File: src/rtl/fetch_pkg.sv
// Shared types for the fetch sequencer: state encoding, default PC width and
// a saturating increment used by the performance counters.
package fetch_pkg;

    localparam int unsigned ADDR_W_DEF = 11;

    typedef enum logic [2:0] {
        ST_IDLE   = 3'd0,
        ST_RUN    = 3'd1,
        ST_BUBBLE = 3'd2,
        ST_HALTED = 3'd3,
        ST_STEP   = 3'd4
    } state_t;

    // Increment v, holding at the all-ones value of a w-bit counter (w <= 32).
    function automatic logic [31:0] sat_inc(input logic [31:0] v, input int unsigned w);
        logic [31:0] max_val;
        max_val = (w >= 32) ? '1 : ((32'd1 << w) - 32'd1);
        return (v >= max_val) ? v : v + 32'd1;
    endfunction

endpackage

File: src/rtl/fetch_ras.sv
// Circular return-address stack: push overwrites the oldest entry when full,
// pop on empty leaves state untouched and the caller treats it as underflow.
module fetch_ras
    import fetch_pkg::*;
#(
    parameter int unsigned ADDR_W = ADDR_W_DEF,
    parameter int unsigned DEPTH  = 4
) (
    input  logic              clk,
    input  logic              rst,
    input  logic              push,
    input  logic              pop,
    input  logic [ADDR_W-1:0] push_data,
    output logic [ADDR_W-1:0] top,
    output logic              empty
);

    localparam int unsigned PTR_W = $clog2(DEPTH);

    logic [ADDR_W-1:0] mem [DEPTH];
    logic [PTR_W-1:0]  sp;
    logic [PTR_W:0]    count;

    logic do_pop;
    logic do_push;

    // Pop has priority; a simultaneous push is dropped by the caller anyway.
    assign do_pop  = pop && (count != '0);
    assign do_push = push && !pop;

    always_ff @(posedge clk) begin
        if (rst) begin
            sp    <= '0;
            count <= '0;
        end else if (do_pop) begin
            sp    <= sp - PTR_W'(1);
            count <= count - (PTR_W+1)'(1);
        end else if (do_push) begin
            sp <= sp + PTR_W'(1);
            if (count != (PTR_W+1)'(DEPTH))
                count <= count + (PTR_W+1)'(1);
        end
    end

    // Storage is left unreset so it can map onto plain registers or LUT RAM.
    always_ff @(posedge clk) begin
        if (!rst && do_push)
            mem[sp] <= push_data;
    end

    assign top   = mem[sp - PTR_W'(1)];
    assign empty = (count == '0);

endmodule

File: src/rtl/fetch_sequencer.sv
// Fetch-stage controller driving the PC inc/branch/halt controls.
// Optional return-address stack enabled with `define FETCH_RAS_EN.
module fetch_sequencer
    import fetch_pkg::*;
#(
    parameter int unsigned ADDR_W     = ADDR_W_DEF,
    parameter int unsigned BR_PENALTY = 1,
    parameter int unsigned RAS_DEPTH  = 4,
    parameter int unsigned CNT_W      = 16
) (
    input  logic              clk,
    input  logic              rst,
    input  logic              start,
    input  logic              stall_req,
    input  logic              br_req,
    input  logic [ADDR_W-1:0] br_target,
    input  logic              call_req,
    input  logic [ADDR_W-1:0] link_addr,
    input  logic              ret_req,
    input  logic              halt_req,
    input  logic              resume,
    input  logic              step,
    output logic              pc_inc,
    output logic              pc_branch_en,
    output logic              pc_halt,
    output logic [ADDR_W-1:0] pc_branch_addr,
    output logic              if_valid,
    output logic              flush,
    output logic [2:0]        state_o,
    output logic              ras_err,
    output logic [CNT_W-1:0]  stall_cnt,
    output logic [CNT_W-1:0]  redirect_cnt
);

    state_t     state;
    logic [2:0] bub_cnt;

    logic redir_req;
    logic redir_ev;
    logic stall_ev;

    assign redir_req = br_req || ret_req;
    assign state_o   = state;

    // Mealy control decode: registered state plus current requests.
    always_comb begin
        pc_inc       = 1'b0;
        pc_branch_en = 1'b0;
        pc_halt      = 1'b0;
        if_valid     = 1'b0;
        flush        = 1'b0;
        redir_ev     = 1'b0;
        stall_ev     = 1'b0;
        case (state)
            ST_RUN, ST_STEP: begin
                if (halt_req) begin
                    pc_halt = 1'b1;
                    flush   = 1'b1;
                end else if (redir_req) begin
                    pc_branch_en = 1'b1;
                    flush        = 1'b1;
                    redir_ev     = 1'b1;
                end else if (stall_req && state == ST_RUN) begin
                    pc_halt  = 1'b1;
                    stall_ev = 1'b1;
                end else begin
                    pc_inc   = 1'b1;
                    if_valid = 1'b1;
                end
            end
            default: pc_halt = 1'b1;
        endcase
    end

`ifdef FETCH_RAS_EN
    logic [ADDR_W-1:0] ras_top;
    logic              ras_empty;
    logic              ras_push;
    logic              ras_pop;

    assign ras_pop  = redir_ev && ret_req;
    assign ras_push = redir_ev && br_req && call_req && !ret_req;

    fetch_ras #(
        .ADDR_W (ADDR_W),
        .DEPTH  (RAS_DEPTH)
    ) u_ras (
        .clk       (clk),
        .rst       (rst),
        .push      (ras_push),
        .pop       (ras_pop),
        .push_data (link_addr),
        .top       (ras_top),
        .empty     (ras_empty)
    );

    always_comb begin
        pc_branch_addr = '0;
        if (pc_branch_en) begin
            if (ret_req)
                pc_branch_addr = ras_empty ? '0 : ras_top;
            else
                pc_branch_addr = br_target;
        end
    end

    always_ff @(posedge clk) begin
        if (rst)
            ras_err <= 1'b0;
        else if (ras_pop && ras_empty)
            ras_err <= 1'b1;
    end
`else
    logic unused_ras_inputs;
    localparam int unsigned unused_ras_depth = RAS_DEPTH;

    assign unused_ras_inputs = &{1'b0, call_req, link_addr};
    assign pc_branch_addr    = pc_branch_en ? br_target : '0;
    assign ras_err           = 1'b0;
`endif

    always_ff @(posedge clk) begin
        if (rst) begin
            state        <= ST_IDLE;
            bub_cnt      <= '0;
            stall_cnt    <= '0;
            redirect_cnt <= '0;
        end else begin
            if (stall_ev)
                stall_cnt <= CNT_W'(sat_inc(32'(stall_cnt), CNT_W));
            if (redir_ev)
                redirect_cnt <= CNT_W'(sat_inc(32'(redirect_cnt), CNT_W));

            case (state)
                ST_IDLE: begin
                    if (start)
                        state <= ST_RUN;
                end
                ST_RUN: begin
                    if (halt_req) begin
                        state <= ST_HALTED;
                    end else if (redir_req && BR_PENALTY != 0) begin
                        state   <= ST_BUBBLE;
                        bub_cnt <= 3'(BR_PENALTY - 1);
                    end
                end
                ST_BUBBLE: begin
                    if (bub_cnt == '0)
                        state <= ST_RUN;
                    else
                        bub_cnt <= bub_cnt - 3'd1;
                end
                ST_HALTED: begin
                    if (resume)
                        state <= ST_RUN;
                    else if (step)
                        state <= ST_STEP;
                end
                ST_STEP:  state <= ST_HALTED;
                default:  state <= ST_IDLE;
            endcase
        end
    end

endmodule
File: config.mk
export PLATFORM = ihp-sg13g2
export DESIGN_NAME = fetch_sequencer
export DESIGN_NICKNAME = d
export VERILOG_FILES = /design/src/rtl/fetch_pkg.sv /design/src/rtl/fetch_ras.sv /design/src/rtl/fetch_sequencer.sv
export SDC_FILE = /design/constraint.sdc
export NUM_CORES = 1
export LEC_CHECK = 0
export ABC_AREA = 0
export BUFFER_PORTS_ARGS = -buffer_cell sg13g2_buf_2
export CORE_MARGIN = 22
export CORE_UTILIZATION = 40
export DETAILED_ROUTE_END_ITERATION = 10
export HOLD_SLACK_MARGIN = 0.05
export PLACE_DENSITY = 0.74
export SYNTH_ARGS = -nofsm -noshare
export SYNTH_HDL_FRONTEND = slang
export SYNTH_SLANG_ARGS = --single-unit
File: constraint.sdc
create_clock -name clk -period 1.66 [get_ports clk]
set_input_delay 0 -clock clk [delete_from_list [all_inputs] [get_ports clk]]
set_output_delay 0 -clock clk [all_outputs]
set_load 0.1 [all_outputs]
File: ihp-sg13g2_excerpts/config.mk
# Some lines of ihp-sg13g2/config.mk
# A value set with ?= is a default, which the design's own settings replace.
export DONT_USE_CELLS += \
sg13g2_lgcp_1 \
sg13g2_sighold \
sg13g2_slgcp_1 \
sg13g2_dfrbp_2
export IO_PLACER_V ?= Metal2
export IO_PLACER_H ?= Metal3
export MIN_ROUTING_LAYER    ?= Metal2
export MAX_ROUTING_LAYER    ?= Metal5
File: ihp-sg13g2_excerpts/tech.lef
# Some lines of ihp-sg13g2/lef/sg13g2_tech.lef
LAYER Metal2
  TYPE ROUTING ;
  DIRECTION VERTICAL ;
  PITCH 0.48 ;
  WIDTH 0.20 ;
END Metal2
LAYER Metal3
  TYPE ROUTING ;
  DIRECTION HORIZONTAL ;
  PITCH 0.42 ;
  WIDTH 0.20 ;
END Metal3
LAYER Metal4
  TYPE ROUTING ;
  DIRECTION VERTICAL ;
  PITCH 0.48 ;
  WIDTH 0.20 ;
END Metal4
LAYER Metal5
  TYPE ROUTING ;
  DIRECTION HORIZONTAL ;
  PITCH 0.42 ;
  WIDTH 0.20 ;
END Metal5
# Some lines of ihp-sg13g2/lef/sg13g2_stdcell.lef
SITE CoreSite
  CLASS CORE ;
  SIZE 0.48 BY 3.78 ;
END CoreSite
File: ihp-sg13g2_excerpts/setRC.tcl
# Some lines of ihp-sg13g2/setRC.tcl
# Resistance in kohm and capacitance in pF, per um of wire. Final timing uses extracted values instead.
set_layer_rc -layer Metal2 -resistance 2.53519E-03 -capacitance 1.69121E-04
set_layer_rc -layer Metal3 -resistance 1.54329E-03 -capacitance 1.82832E-04
set_layer_rc -layer Metal4 -resistance 6.31424E-04 -capacitance 1.66454E-04
set_layer_rc -layer Metal5 -resistance 6.84051E-04 -capacitance 8.57431E-05
set_wire_rc -signal -resistance 2.07259E-03 -capacitance 1.73072E-04
set_wire_rc -clock -resistance 2.48603E-03 -capacitance 1.44812E-04
File: ihp-sg13g2_excerpts/cells.lib
/* An excerpt, not the whole library; the values are those that the flow read. It holds, for a
   selection of cell families, the type with the most instances after synthesis of the first run. It
   also covers part of the worst setup path after synthesis of the first run. Some of that path's
   arcs have their delay table, with only the index points near the path's slews and loads. Other
   cells, attributes and tables are omitted. */
/* ihp-sg13g2/lib/sg13g2_stdcell_typ_1p20V_25C.lib */
library (sg13g2_stdcell_typ_1p20V_25C) {
  delay_model : table_lookup;
  capacitive_load_unit (1,pf);
  leakage_power_unit : "1pW";
  time_unit : "1ns";
  voltage_unit : "1V";
  nom_temperature : 25;
  nom_voltage : 1.2;
  operating_conditions (sg13g2_stdcell_typ_1p20V_25C) {
    process : 1;
    temperature : 25;
    voltage : 1.2;
  }
  lu_table_template (TIMING_DELAY_7x7ds1) {
    variable_1 : input_net_transition;
    variable_2 : total_output_net_capacitance;
  }
  cell (sg13g2_a21oi_1) {
    area : 9.072;
    cell_leakage_power : 114.477;
    pin (Y) {
      direction : "output";
      function : "!((A1*A2)+B1)";
      timing () {
        related_pin : "A2";
        timing_sense : negative_unate;
        timing_type : combinational;
        cell_fall (TIMING_DELAY_7x7ds1) {
          index_1 ("0.0966, 0.174");
          index_2 ("0.001, 0.0234, 0.039");
          values ( \
            "0.0725252, 0.175583, 0.240124", \
            "0.0914559, 0.207923, 0.275062" \
          );
        }
      }
    }
    pin (A1) {
      direction : "input";
      capacitance : 0.00301392;
      rise_capacitance : 0.00298592;
      fall_capacitance : 0.00304192;
    }
    pin (A2) {
      direction : "input";
      capacitance : 0.00304949;
      rise_capacitance : 0.00309582;
      fall_capacitance : 0.00300316;
    }
    pin (B1) {
      direction : "input";
      capacitance : 0.00287829;
      rise_capacitance : 0.0029488;
      fall_capacitance : 0.00280779;
    }
  }
  cell (sg13g2_buf_1) {
    area : 7.2576;
    pin (X) {
      direction : "output";
      function : "A";
      timing () {
        related_pin : "A";
        timing_sense : positive_unate;
        timing_type : combinational;
        cell_rise (TIMING_DELAY_7x7ds1) {
          index_1 ("0.6408, 1.263, 2.5074");
          index_2 ("0.0648, 0.108");
          values ( \
            "0.363637, 0.483223", \
            "0.429152, 0.5489", \
            "0.525325, 0.64542" \
          );
        }
      }
    }
    pin (A) {
      direction : "input";
      capacitance : 0.00226339;
      rise_capacitance : 0.00229273;
      fall_capacitance : 0.00223405;
    }
  }
  cell (sg13g2_dfrbpq_1) {
    area : 48.9888;
    cell_leakage_power : 510.516;
    pin (Q) {
      direction : "output";
      function : "IQ";
      timing () {
        related_pin : "CLK";
        timing_sense : non_unate;
        timing_type : rising_edge;
        cell_rise (TIMING_DELAY_7x7ds1) {
          index_1 ("0.0186, 0.0966");
          index_2 ("0.0648, 0.108, 0.18, 0.3");
          values ( \
            "0.336742, 0.456284, 0.655461, 0.98727", \
            "0.374646, 0.494267, 0.693571, 1.02603" \
          );
        }
      }
    }
    pin (CLK) {
      direction : "input";
      capacitance : 0.00276968;
      rise_capacitance : 0.00296935;
      fall_capacitance : 0.00253673;
    }
    pin (D) {
      direction : "input";
      capacitance : 0.00141962;
      rise_capacitance : 0.00140953;
      fall_capacitance : 0.00142972;
    }
    pin (RESET_B) {
      direction : "input";
      capacitance : 0.00508666;
      rise_capacitance : 0.00509659;
      fall_capacitance : 0.00507838;
    }
    ff (IQ,IQN) {
      clear : "RESET_B'";
      clocked_on : "CLK";
      next_state : "D";
    }
  }
  cell (sg13g2_nand2_1) {
    area : 7.2576;
    cell_leakage_power : 81.2456;
    pin (Y) {
      direction : "output";
      function : "!(A*B)";
    }
    pin (A) {
      direction : "input";
      capacitance : 0.00288593;
      rise_capacitance : 0.00292764;
      fall_capacitance : 0.00284422;
    }
    pin (B) {
      direction : "input";
      capacitance : 0.00297812;
      rise_capacitance : 0.00309603;
      fall_capacitance : 0.0028602;
    }
  }
  cell (sg13g2_nor2_1) {
    area : 7.2576;
    cell_leakage_power : 82.9235;
    pin (Y) {
      direction : "output";
      function : "!(A+B)";
    }
    pin (A) {
      direction : "input";
      capacitance : 0.00304068;
      rise_capacitance : 0.00301218;
      fall_capacitance : 0.00306918;
    }
    pin (B) {
      direction : "input";
      capacitance : 0.00291906;
      rise_capacitance : 0.00299277;
      fall_capacitance : 0.00284534;
    }
  }
  cell (sg13g2_nor2b_1) {
    area : 9.072;
    pin (Y) {
      direction : "output";
      function : "!(A+!B_N)";
      timing () {
        related_pin : "B_N";
        timing_sense : positive_unate;
        timing_type : combinational;
        cell_rise (TIMING_DELAY_7x7ds1) {
          index_1 ("0.3294, 0.6408, 1.263");
          index_2 ("0.001, 0.0234");
          values ( \
            "0.15766, 0.290193", \
            "0.199678, 0.335331", \
            "0.257633, 0.399417" \
          );
        }
      }
    }
    pin (A) {
      direction : "input";
      capacitance : 0.00292348;
      rise_capacitance : 0.00299738;
      fall_capacitance : 0.00284958;
    }
    pin (B_N) {
      direction : "input";
      capacitance : 0.00226593;
      rise_capacitance : 0.00229613;
      fall_capacitance : 0.00223574;
    }
  }
  cell (sg13g2_nor4_1) {
    area : 10.8864;
    pin (Y) {
      direction : "output";
      function : "!(A+B+C+D)";
      timing () {
        related_pin : "D";
        timing_sense : negative_unate;
        timing_type : combinational;
        cell_rise (TIMING_DELAY_7x7ds1) {
          index_1 ("0.0186, 0.0966, 0.174");
          index_2 ("0.0648, 0.108");
          values ( \
            "0.827121, 1.33399", \
            "0.854404, 1.36177", \
            "0.881373, 1.38924" \
          );
        }
      }
    }
    pin (A) {
      direction : "input";
      capacitance : 0.00298675;
      rise_capacitance : 0.0029524;
      fall_capacitance : 0.00302109;
    }
    pin (B) {
      direction : "input";
      capacitance : 0.003003;
      rise_capacitance : 0.00299387;
      fall_capacitance : 0.00301212;
    }
    pin (C) {
      direction : "input";
      capacitance : 0.00297233;
      rise_capacitance : 0.00298617;
      fall_capacitance : 0.00295848;
    }
    pin (D) {
      direction : "input";
      capacitance : 0.00283259;
      rise_capacitance : 0.00292446;
      fall_capacitance : 0.00274073;
    }
  }
}
# Word-level counts from Yosys, hierarchy flattened
# Index checks and enable logic that the tools add are counted.
[word_totals]
out_inout_bits = 52
n_memories = 0
latchBits = 0
mem_bits_rw = 0
ff_bits = 38
in_bits = 32
wordCells = 59
rom_bits = 0
[classes]
addsub = 3
reduce_logical = 10
mux = 27
n_lt_le_gt_ge = 2
n_eq_ne = 11
bitwise = 2
div_mod_pow = 0
mul = 0
shifts = 0
[ops]
columns = ["operator", "count"]
rows = [
  ["$add 16x1->16 const B", 2],
  ["$ge 16x16->1 const B", 2],
  ["$mux 3", 9],
  ["$mux 1", 15],
  ["$pmux 3 s5", 1],
  ["$mux 11", 1],
  ["$ne 2x2->1 const B", 5],
  ["$reduce_and 4->1", 2],
  ["$eq 3x2->1 const B", 2],
  ["$logic_not 3->1", 2],
  ["$ne 3x3->1 const B", 2],
  ["$pmux 3 s2", 1],
  ["$reduce_and 2->1", 2],
  ["$eq 3x1->1 const B", 1],
  ["$eq 3x3->1 const B", 1],
  ["$sub 3x1->3 const B", 1],
  ["$not 1->1", 2],
  ["$reduce_bool 2->1", 1],
  ["$reduce_or 2->1", 1],
  ["$logic_and 1x1->1", 1],
  ["$logic_or 1x1->1", 1],
]

# Depth between registers and ports, before layout
# Gate-level depths: netlist of the first run.
[logic_depth]
ltp_word = 7
mapped_depth = 7
ltp_nobuf = 6

# Worst setup path after synthesis of the first run
# Ideal clock, no wire load.
[synth_timing]
path_kind = "flip-flop to output port"
start = "register state[0], in the netlist state_o[0]"
end = "output pc_inc"
setup_slack_ps = -1001
arrival_time_ps = 2661
required_ps = 1660
path_stages_with_launch = 5
path_buffers = 1
cell_sequence = "dfrbpq_1 > nor2b_1 > a21oi_1 > nor4_1 > buf_1"
[synth_between]
elab_chain_cells = 6
word_cells_on_any_way = 8
cone_classes = "eq/ne (2); mux (4); reduce/logical (2)"
[synth_rtl]
columns = ["item", "line_no", "source"]
rows = [
  ["start: declaration", "fetch_sequencer.sv:35", "state_t state;"],
  ["start signal: assignment", "fetch_sequencer.sv:124", "state <= ST_IDLE;"],
  ["start signal: assignment", "fetch_sequencer.sv:137", "state <= ST_RUN;"],
  ["start signal: assignment", "fetch_sequencer.sv:141", "state <= ST_HALTED;"],
  ["$eq 3x1->1", "n/a", ""],
  ["$logic_and 1x1->1", "fetch_sequencer.sv:63", "end else if (stall_req && state == ST_RUN) begin"],
  ["$mux 1 (3 in a row)", "n/a", ""],
  ["$mux 1 *", "n/a", ""],
  ["end: declaration", "fetch_sequencer.sv:23", "output logic pc_inc,"],
]
# Mark *: on every way between the ends. The rest lies on a longest branch, timed or not.

# Final worst setup path of the first run
[layout_timing]
start = "register state[2], in the netlist state_o[2]"
end = "output pc_branch_addr[3]"
[layout_between]
elab_chain_cells = 4
word_cells_on_any_way = 5
cone_classes = "eq/ne (2); mux (2); reduce/logical (1)"
[layout_rtl]
columns = ["item", "line_no", "source"]
rows = [
  ["$eq 3x1->1 or $eq 3x3->1 (tied branches)", "fetch_sequencer.sv:54", "case (state)"],
  ["$reduce_or 2->1 *", "fetch_sequencer.sv:54", ""],
  ["$mux 1 *", "fetch_sequencer.sv:54", ""],
  ["$mux 11 *", "fetch_sequencer.sv:118", "assign pc_branch_addr = pc_branch_en ? br_target : '0;"],
  ["end: declaration", "fetch_sequencer.sv:26", "output logic [ADDR_W-1:0] pc_branch_addr,"],
]
# Marks and branches as above.

# Use of the excerpt's cells after synthesis of the first run
[synth_cell_usage]
columns = ["cell", "count", "area_um2"]
rows = [
  ["dfrbpq_1", 38, 1861.6],
  ["nor2_1", 27, 196.0],
  ["a21oi_1", 22, 199.6],
  ["nand2_1", 18, 130.6],
  ["nor4_1", 11, 119.8],
  ["nor2b_1", 8, 72.6],
  ["buf_1", 8, 58.1],
  ["types not in the excerpt (24)", 120, 1248.3],
  ["all cells", 252, 3886.4],
]

# Worst setup path after synthesis of the first run, arc by arc
# Ideal clock, no wire load.
[synth_path_start]
path_kind = "flip-flop to output port"
launch_clk_at_ns = 0.0000
[synth_path_arcs]
columns = ["cell", "pins", "edges", "in_slew_ns", "fanout", "load_pF", "arc_delay_ns"]
rows = [
  ["dfrbpq_1", "CLK -> Q", "rise -> rise", 0.0000, 9, 0.1250, 0.4943],
  ["nor2b_1", "B_N -> Y", "rise -> rise", 0.5107, 3, 0.0094, 0.2322],
  ["a21oi_1", "A2 -> Y", "rise -> fall", 0.1498, 1, 0.0027, 0.0942],
  ["nor4_1", "D -> Y", "fall -> rise", 0.0521, 2, 0.1023, 1.2789],
  ["buf_1", "A -> X", "rise -> rise", 1.7092, 1, 0.1000, 0.5613],
]
[synth_capture]
arrival_time_ns = 2.6609
required_ns = 1.6600
setup_slack_ns = -1.0009

==> results of run 1 <==
[cell type report]
class                   count  area, um2  share of cell area
clock buffers              14        167              0.0329
multi-input cells         190       1900               0.373
repair buffers             88        793               0.156
tie cells                  39        283              0.0557
flip-flops and latches     38       1870               0.367
clock inverters             2       10.9             0.00214
inverters                  12       65.3              0.0129
[power groups by stage]
stage               clock, W  sequential (W)  combinational (W)
floorplan                  0         0.00132           0.000186
global placement           0         0.00128           0.000290
detailed placement         0         0.00128           0.000293
CTS                 0.000469         0.00126           0.000298
global route        0.000503         0.00126           0.000319
finish              0.000453         0.00126           0.000300
[timing repair]
item / CTS / global route
endpoints found under the hold margin: 5 / 0
endpoints found under the setup margin: 0 / 0
hold buffers: 3 / 0
gates resized for setup: 0 / 0
[cell usage in the layout, fill, tap and decap left out, types with 2 or more instances in the layout]
cell / count
a21o_1: 4
buf_2: 70
nand2_1: 18
or3_1: 3
and4_1: 2
dfrbpq_2: 2
and2_2: 10
buf_4: 9
dlygate4sd3_1: 3
inv_1: 14
mux2_1: 4
or2_1: 5
xnor2_1: 7
tiehi: 38
nand4_1: 8
nand3_1: 12
nor3_1: 19
dfrbpq_1: 36
buf_1: 20
nor2_1: 27
nor2b_1: 8
nor4_1: 10
nand2b_1: 3
a21oi_1: 22
and3_1: 5
and2_1: 5
nor4_2: 4
o21ai_1: 9
[cells by family (layout without fill, tap and decap cells)]
logic type / Yosys count / after routing / share of synthesized area
xor+xnor: 7 / 7 / 0.0261
compound gates: 37 / 37 / 0.0920
buf+inv: 22 / 116 / 0.0364
simple gates: 142 / 142 / 0.344
flops: 38 / 38 / 0.479
other cells: 2 / 39 / 0.00373
mux: 4 / 4 / 0.0187
[worst max-delay path by stage]
| stage | startpoint | end | slack, ns | cells after the start |
|---|---|---|---|---|
| after CTS | state_o[2] | pc_branch_addr[1] | 0.19 | 6 |
| after detailed placement | redirect_cnt[0] | redirect_cnt[8] | 0.31 | 5 |
| after global routing | state_o[2] | pc_branch_addr[1] | 0.1 | 6 |
| final | state_o[2] | pc_branch_addr[3] | 0.21 | 6 |
| after global placement | redirect_cnt[0] | redirect_cnt[8] | 0.34 | 5 |
| after floorplan | state_o[0] | pc_inc | -0.02 | 4 |
[worst max-delay path, delay by kind of cell (launching register included)]
| family | cells | cell delay (ns) |
|---|---|---|
| xor gates and xnor gates | 1 | 0.12 |
| and+or+nand+nor | 2 | 0.34 |
| DFF | 1 | 0.22 |
| buffers and inverters | 3 | 0.54 |
[state kept, by name, summed over array words and instances, names as in the netlist]
name / flops
state_o: 3
bub_cnt: 3
redirect_cnt: 16
stall_cnt: 16
[per-stage QoR]
stage | total power (W) | util | instance area [um2]
after floorplan | 0.00150 | - | 4200
after global placement | 0.00157 | 0.522 | 4850
after detailed placement | 0.00157 | 0.522 | 4850
after CTS | 0.00203 | 0.546 | 5080
after global routing | 0.00208 | 0.546 | 5080
final | 0.00202 | 0.546 | 5080
[metal layers]
layer / track usage / share of wire
Metal2: 0.148 / 0.54
Metal5: 0 / 0
Metal4: 0 / 0.0087
Metal3: 0.0888 / 0.45
==> impl_metrics.yaml, run 1 <==
cts:
  path_clk_slew_ns: 0.04
  clock_path_buffers: 2
  postCtsSetupBuffers: 0
  cts_made_buffers: 9
  cts.sinks: 38
  cts_max_level: 3
  root_buffer: "buf_4"
  insertion_delay_ns: 0.23
  tritoncts: "built"
drt:
  remaining_drc_errors: 0
  route.vias.total: 2023
  drt_iter0_drc: 73
  wl_metal2_um: 4550
  wl_per_cell_um: 21.8
  wl_metal3_um: 3740
  routed_via_density: 5.28
  dr_wl_metal4_um: 73
  wl_um: 8370
  drtPass1Iterations: 4
  ant_nets: 0
timing:
  relSlewSlack: 0.862
  rsz0062_at_grt: "no"
  tightest_slew_ns: 0.346
  setup_tns_ns: 0
  drv_slew: 0
  worst_slack_ns: 0.210
  clock.fmax_mhz: 690
  post-route-min-period_ns: 1.45
  period_share: 0.873
  finalHoldViolCount: 0
  drv_fanout: 0
  hold_ws_ns: 0.133
  skew_ns: 0.00621
  setup_viol: 0
placed_design:
  post-place-ws_ns: 0.313
  dp.cells: 364
  place_congestion: 0.586
  hpwl_um: 6670
  place.port_buffers: 70
run_status:
  status: "finished, final reports clean"
logic_synthesis:
  yosys.area.top_type_share: 0.479
  synth_area_um2: 3890
  seq_area_frac_synth: 0.479
  ys_warn_count: 1
  synthTopCellsByArea: "dfrbpq_1, a21oi_1, nor2_1"
  yosysMostFrequentCell: "dfrbpq_1"
  syn-instance-count: 252
  synth-seq-cells: 38
  yosys.cell_types.count: 31
  yosysTopAreaCell: "dfrbpq_1"
  synth_commonest_cells: "dfrbpq_1, nor2_1, a21oi_1"
  yosys_most_used_dff: "dfrbpq_1"
  syn_avg_cell_area_um2: 15.4
finish:
  antenna_cells: 0
  synthToLayoutAreaGrowth_pct: 30.7
  drive_gt1_frac: 0.251
  fin_cells: 383
  fin_nets: 410
  fill_cells: 540
power_and_ir_drop:
  pwr-share-seq: 0.626
  p_clk_frac: 0.225
  switching_share: 0.225
  p_leak_nw: 284
  power.density_nw_per_um2: 397
  p_comb_frac: 0.149
  p_sw_w: 0.000454
  internal_power_w: 0.00156
  vdd_drop_max_mv: 4.65
grt:
  grt-ovfl-total: 0
  grt_pass1_wl_um: 12900
  grt_max_degree: 9
  grtUsageTotal: 0.0574
  antenna_found_initial: 0
  grt_pass1_vias: 2003
worst_hold_path:
  holdPathEnd: "state_o[2]"
  hold_path_startpoint: "start"
  hold-path-cell-count: 5
  hp-class: "input pin to register"
floorplan:
  start_util: 0.418
  die_y_um: 143
  ios: 84
  dieArea_um2: 20300
  tapCellCount: 0
  core_um2: 9300
  die_w_um: 143
  rows: 25
worst_setup_path:
  worstSetupPathType: "register to output pin"
  reg2reg_depth: 5
  arrival_ns: 1.45
  crit_slowest_cell: "dfrbpq_2"
  r2r-end: "redirect_cnt[8]"
  crit_fanout: 8
  start_kind: "register"
  reg2reg_slack_ns: 0.29
  cp.required_ns: 1.66
  end_kind: "output pin"
  max_stage_delay_ns: 0.22
  timing.rr.start: "redirect_cnt[0]"
  cp_cell_sequence: "xnor2_1, or4_1, inv_1, buf_1, and2_2, buf_2"
job:
  cap_violations: 0
No activity file was read; power rests on OpenSTA's default activity.
==> inputs of run 2 (changes only) <==
--- a/config.mk
+++ b/config.mk
@@ -6,7 +6,7 @@
 export NUM_CORES = 1
 export LEC_CHECK = 0
 export ABC_AREA = 0
-export BUFFER_PORTS_ARGS = -buffer_cell sg13g2_buf_2
+export BUFFER_PORTS_ARGS = -buffer_cell sg13g2_buf_4
 export CORE_MARGIN = 22
 export CORE_UTILIZATION = 40
 export DETAILED_ROUTE_END_ITERATION = 10
==> run 2 against run 1 <==
Effect of this change:
- total power up 1.8%
- core utilization up 4.1 points
- critical path depth up 1
- clock skew up 0.0014 ns
- flip-flop and latch count unchanged
- sequential power about the same
- worst setup slack worse by 0.046 ns
- register-to-register slack about the same
- count of clock-buffer cells in the layout unchanged
==> impl_metrics.yaml, run 2 (synthesized netlist as in run 1, its figures left out) <==
placed_design:
  dp.cells: 366
  place.port_buffers: 70
  place_congestion: 0.578
  place_area_um2: 5250
  post-place-ws_ns: 0.307
  hpwl_um: 6920
timing:
  tightest_slew_ns: 0.361
  skew_ns: 0.00761
  rsz0062_at_grt: "no"
  clock.fmax_mhz: 668
  finalHoldViolCount: 0
  hold_ws_ns: 0.0566
  period_share: 0.901
  worst_slack_ns: 0.164
  relSlewSlack: 0.856
  setup_viol: 0
  drv_slew: 0
  drv_fanout: 0
  post-route-min-period_ns: 1.50
drt:
  route.vias.total: 2066
  drt_iter0_drc: 72
  wl_per_cell_um: 22.3
  remaining_drc_errors: 0
  drtPass1Iterations: 4
  ant_nets: 0
  routed_via_density: 5.38
  wl_um: 8550
finish:
  synthToLayoutAreaGrowth_pct: 40.5
  antenna_cells: 0
  fin_area_um2: 5460
  regArea_um2: 1870
  reg.largest.list: "redirect_cnt (16), stall_cnt (16)"
  multiInputGateArea_um2: 1900
  fill_cells: 526
  final_common_cell: "buf_4"
  drive_gt1_frac: 0.250
  fin_cells: 384
  final_cell_mix: "buf_4, tiehi, dfrbpq_1"
  fin_nets: 411
cts:
  tritoncts: "built"
  cts_max_level: 3
  root_buffer: "buf_4"
  cts_made_buffers: 9
  insertion_delay_ns: 0.23
  cts.sinks: 38
  path_clk_slew_ns: 0.04
  clock_path_buffers: 2
worst_setup_path:
  crit_slowest_cell: "dfrbpq_2"
  crit_top_cell: "buf_1"
  arrival_ns: 1.50
  max_stage_delay_ns: 0.23
  start_kind: "register"
  crit_fanout: 8
  cp_cell_sequence: "xnor2_1, or4_1, inv_1, buf_1, buf_1, and2_2, buf_4"
  worstSetupPathType: "register to output pin"
  end_kind: "output pin"
  cp.required_ns: 1.66
  reg2reg_depth: 7
worst_hold_path:
  hp-class: "input pin to register"
  hold-path-cell-count: 4
power_and_ir_drop:
  vdd_drop_max_mv: 2.53
  power.density_nw_per_um2: 376
  p_leak_nw: 269
grt:
  grtUsageTotal: 0.0598
  grt_pass1_wl_um: 13400
  antenna_found_initial: 0
  grt_max_degree: 9
  grt_pass1_vias: 2071
  grt-ovfl-total: 0
run_status:
  status: "finished, final reports clean"
floorplan:
  die_w_um: 143
  ios: 84
  dieArea_um2: 20300
  die_y_um: 143
  rows: 25
  core_um2: 9300
  tapCellCount: 0
  start_util: 0.418
job:
  cap_violations: 0
-- run 2: per-layer routing --
layer,wire length [um],GRT usage,vias to the layer above
Metal5,0,0,-
Metal1,-,-,1130
Metal2,4540,0.152,912
Metal3,3870,0.0943,24
Metal4,136,0,0
-- run 2: layout make-up --
cell class              count  share of cell area
inverters                  12              0.0120
tie cells                  39              0.0518
repair buffers             89               0.215
multi-input cells         190               0.347
clock buffers              14              0.0306
clock inverters             2             0.00199
flip-flops and latches     38               0.342
-- run 2: what timing repair did --
item | CTS | global route
hold buffers | 2 | 0
setup buffers | 0 | 0
gates resized for setup | 0 | 0
endpoints found under the hold margin | 2 | 0
-- run 2: worst paths after layout --
check / start / to / slack, ns
min reg2reg: bub_cnt[2] / bub_cnt[2] / 0.28
min: rst / bub_cnt[2] / 0.06
max reg2reg: state_o[0] / stall_cnt[1] / 0.30
max: state_o[2] / pc_branch_addr[6] / 0.16
-- run 2: where the power goes --
group          internal [W]  switching, W  total, W
registers           0.00125    0.00000977   0.00126
logic             0.0000998      0.000230  0.000329
clock network      0.000236      0.000224  0.000460
total               0.00159      0.000463   0.00205
-- run 2: through the flow --
stage                     total power (W)  TNS, ns   util
after CTS                         0.00207        0  0.587
after global routing              0.00212        0  0.587
after floorplan                   0.00150  -0.0245      -
final                             0.00205        0  0.587
after detailed placement          0.00160        0  0.564
after global placement            0.00160        0  0.564
-- run 2: worst max-delay path: cells and delay by family (launching register included) --
| kind | cells | cell delay [ns] |
|---|---|---|
| xor gates and xnor gates | 1 | 0.13 |
| buffers and inverters | 4 | 0.56 |
| DFF | 1 | 0.23 |
| and+or+nand+nor | 2 | 0.35 |
==> inputs of run 3 (changes only) <==
--- a/config.mk
+++ b/config.mk
@@ -12,6 +12,7 @@
 export DETAILED_ROUTE_END_ITERATION = 10
 export HOLD_SLACK_MARGIN = 0.05
 export PLACE_DENSITY = 0.74
+export RECOVER_POWER = 50
 export SYNTH_ARGS = -nofsm -noshare
 export SYNTH_HDL_FRONTEND = slang
 export SYNTH_SLANG_ARGS = --single-unit
==> run 3 against run 2 <==
Effect of this change:
- global-route usage unchanged
- die area stayed put
- clock skew hardly changed
- first-iteration DRC count up 5.6%
- sequential power barely moved
- cell count did not move
- count of clock-buffer cells in the layout stayed put
- critical path depth did not move
- via count hardly changed
- cell area shrank 5.4%
- clock power barely moved
- largest power group unchanged
- highest routed layer unchanged
==> impl_metrics.yaml, run 3 (synthesized netlist as in run 1, its figures left out) <==
power_and_ir_drop:
  vdd_drop_max_mv: 1.99
  p_clk_frac: 0.226
  p_comb_frac: 0.154
  p_leak_nw: 275
  pwr-share-seq: 0.619
  internal_power_w: 0.00157
  p_sw_w: 0.000463
  power.density_nw_per_um2: 394
  power_w: 0.00204
  switching_share: 0.227
placed_design:
  place_congestion: 0.578
  hpwl_um: 6920
  place.port_buffers: 70
  dp.cells: 366
floorplan:
  dieArea_um2: 20300
  start_util: 0.418
  core_um2: 9300
  tapCellCount: 0
  rows: 25
  die_w_um: 143
  ios: 84
  die_y_um: 143
worst_setup_path:
  crit_slowest_cell: "dfrbpq_2"
  crit_top_cell: "buf_1"
  worstSetupPathType: "register to output pin"
  max_stage_delay_ns: 0.22
  cp_cell_sequence: "xnor2_1, or4_1, inv_1, buf_1, buf_1, and2_2, buf_4"
  start_kind: "register"
  cp.required_ns: 1.66
  end_kind: "output pin"
  crit_fanout: 8
  arrival_ns: 1.49
  reg2reg_depth: 7
finish:
  fill_cells: 562
  synthToLayoutAreaGrowth_pct: 32.9
  drive_gt1_frac: 0.146
  fin_nets: 411
  final_cell_mix: "buf_1, buf_4, tiehi"
  fin_cells: 384
  antenna_cells: 0
  utilization: 0.556
  final_common_cell: "buf_1"
  reg.largest.list: "redirect_cnt (16), stall_cnt (16)"
cts:
  insertion_delay_ns: 0.23
  cts.sinks: 38
  tritoncts: "built"
  cts_made_buffers: 9
  postCtsSetupBuffers: 0
  root_buffer: "buf_4"
  cts_max_level: 3
  path_clk_slew_ns: 0.04
  clock_path_buffers: 2
worst_hold_path:
  hold-path-cell-count: 4
  hp-class: "input pin to register"
drt:
  routed_via_density: 5.39
  wl_um: 8540
  route.vias.total: 2068
  drt_iter0_drc: 76
  drtPass1Iterations: 4
  wl_per_cell_um: 22.2
  remaining_drc_errors: 0
  ant_nets: 0
timing:
  period_share: 0.898
  finalHoldViolCount: 0
  skew_ns: 0.00780
  post-route-min-period_ns: 1.49
  drv_fanout: 0
  relSlewSlack: 0.821
  drv_slew: 0
  tightest_slew_ns: 0.449
  setup_viol: 0
  clock.fmax_mhz: 671
  rsz0062_at_grt: "no"
job:
  cap_violations: 0
grt:
  grt_pass1_wl_um: 13400
  grt_pass1_vias: 2071
  grtUsageTotal: 0.0598
  grt-ovfl-total: 0
  grt_max_degree: 9
  antenna_found_initial: 0
run_status:
  status: "finished, final reports clean"
## run 3: cell count changes in the layout (fill, tap and decap cells not counted)
cell | before | now
nor4_2 | 4 | 3
buf_1 | 22 | 61
nor4_1 | 10 | 11
buf_4 | 79 | 40
## run 3: final cells by class
cell class / count / area (um2) / share of cell area
clock buffer: 14 / 167 / 0.0323
clock inverter: 2 / 10.9 / 0.00211
inverter: 12 / 65.3 / 0.0126
multi-input combinational: 190 / 1890 / 0.365
sequential: 38 / 1870 / 0.361
tie: 39 / 283 / 0.0548
timing repair buffer: 89 / 889 / 0.172
## run 3: path summary, 6_finish.rpt
kind | start | to | slack (ns)
hold reg to reg | bub_cnt[2] | bub_cnt[2] | 0.28
hold / removal | rst | bub_cnt[2] | 0.06
setup reg to reg | state_o[0] | stall_cnt[1] | 0.30
setup / recovery | state_o[2] | pc_branch_addr[6] | 0.17
## run 3: power groups by stage
stage	combinational [W]	sequential, W	clock [W]
final	0.000314	0.00126	0.000461
after global routing	0.000333	0.00126	0.000512
after CTS	0.000328	0.00126	0.000477
after detailed placement	0.000324	0.00128	0
after global placement	0.000321	0.00128	0
after floorplan	0.000186	0.00132	0
## run 3: repair_timing
action                    4_1_cts  5_1_grt
hold buffers                    2        0
hold endpoints to repair        2        0
resized for setup               0        0
## run 3: routing by layer
metal   vias up  routed length (um)  GRT usage  part of all wire
Metal1     1131                   -          -                 -
Metal5        -                   0          0                 0
Metal2      908                4470      0.152              0.52
Metal4        0                 161          0             0.019
Metal3       29                3910     0.0943              0.46
## run 3: worst max-delay path: cells and delay by family (launching register included)
kind | cells | cell delay [ns]
flip-flops | 1 | 0.22
AND/OR/NAND/NOR | 2 | 0.35
buffers and inverters | 4 | 0.56
XOR/XNOR | 1 | 0.12
## run 3: per-stage QoR
step	setup slack (ns)	area [um2]	TNS, ns	hold slack (ns)
2_1_floorplan	-0.0245	4200	-0.0245	0.132
3_3_place_gp	0.343	5250	0	0.247
3_5_place_dp	0.307	5250	0	0.247
4_1_cts	0.154	5460	0	0.0568
5_1_grt	0.0441	5170	0	0.0590
6_report	0.170	5170	0	0.0568
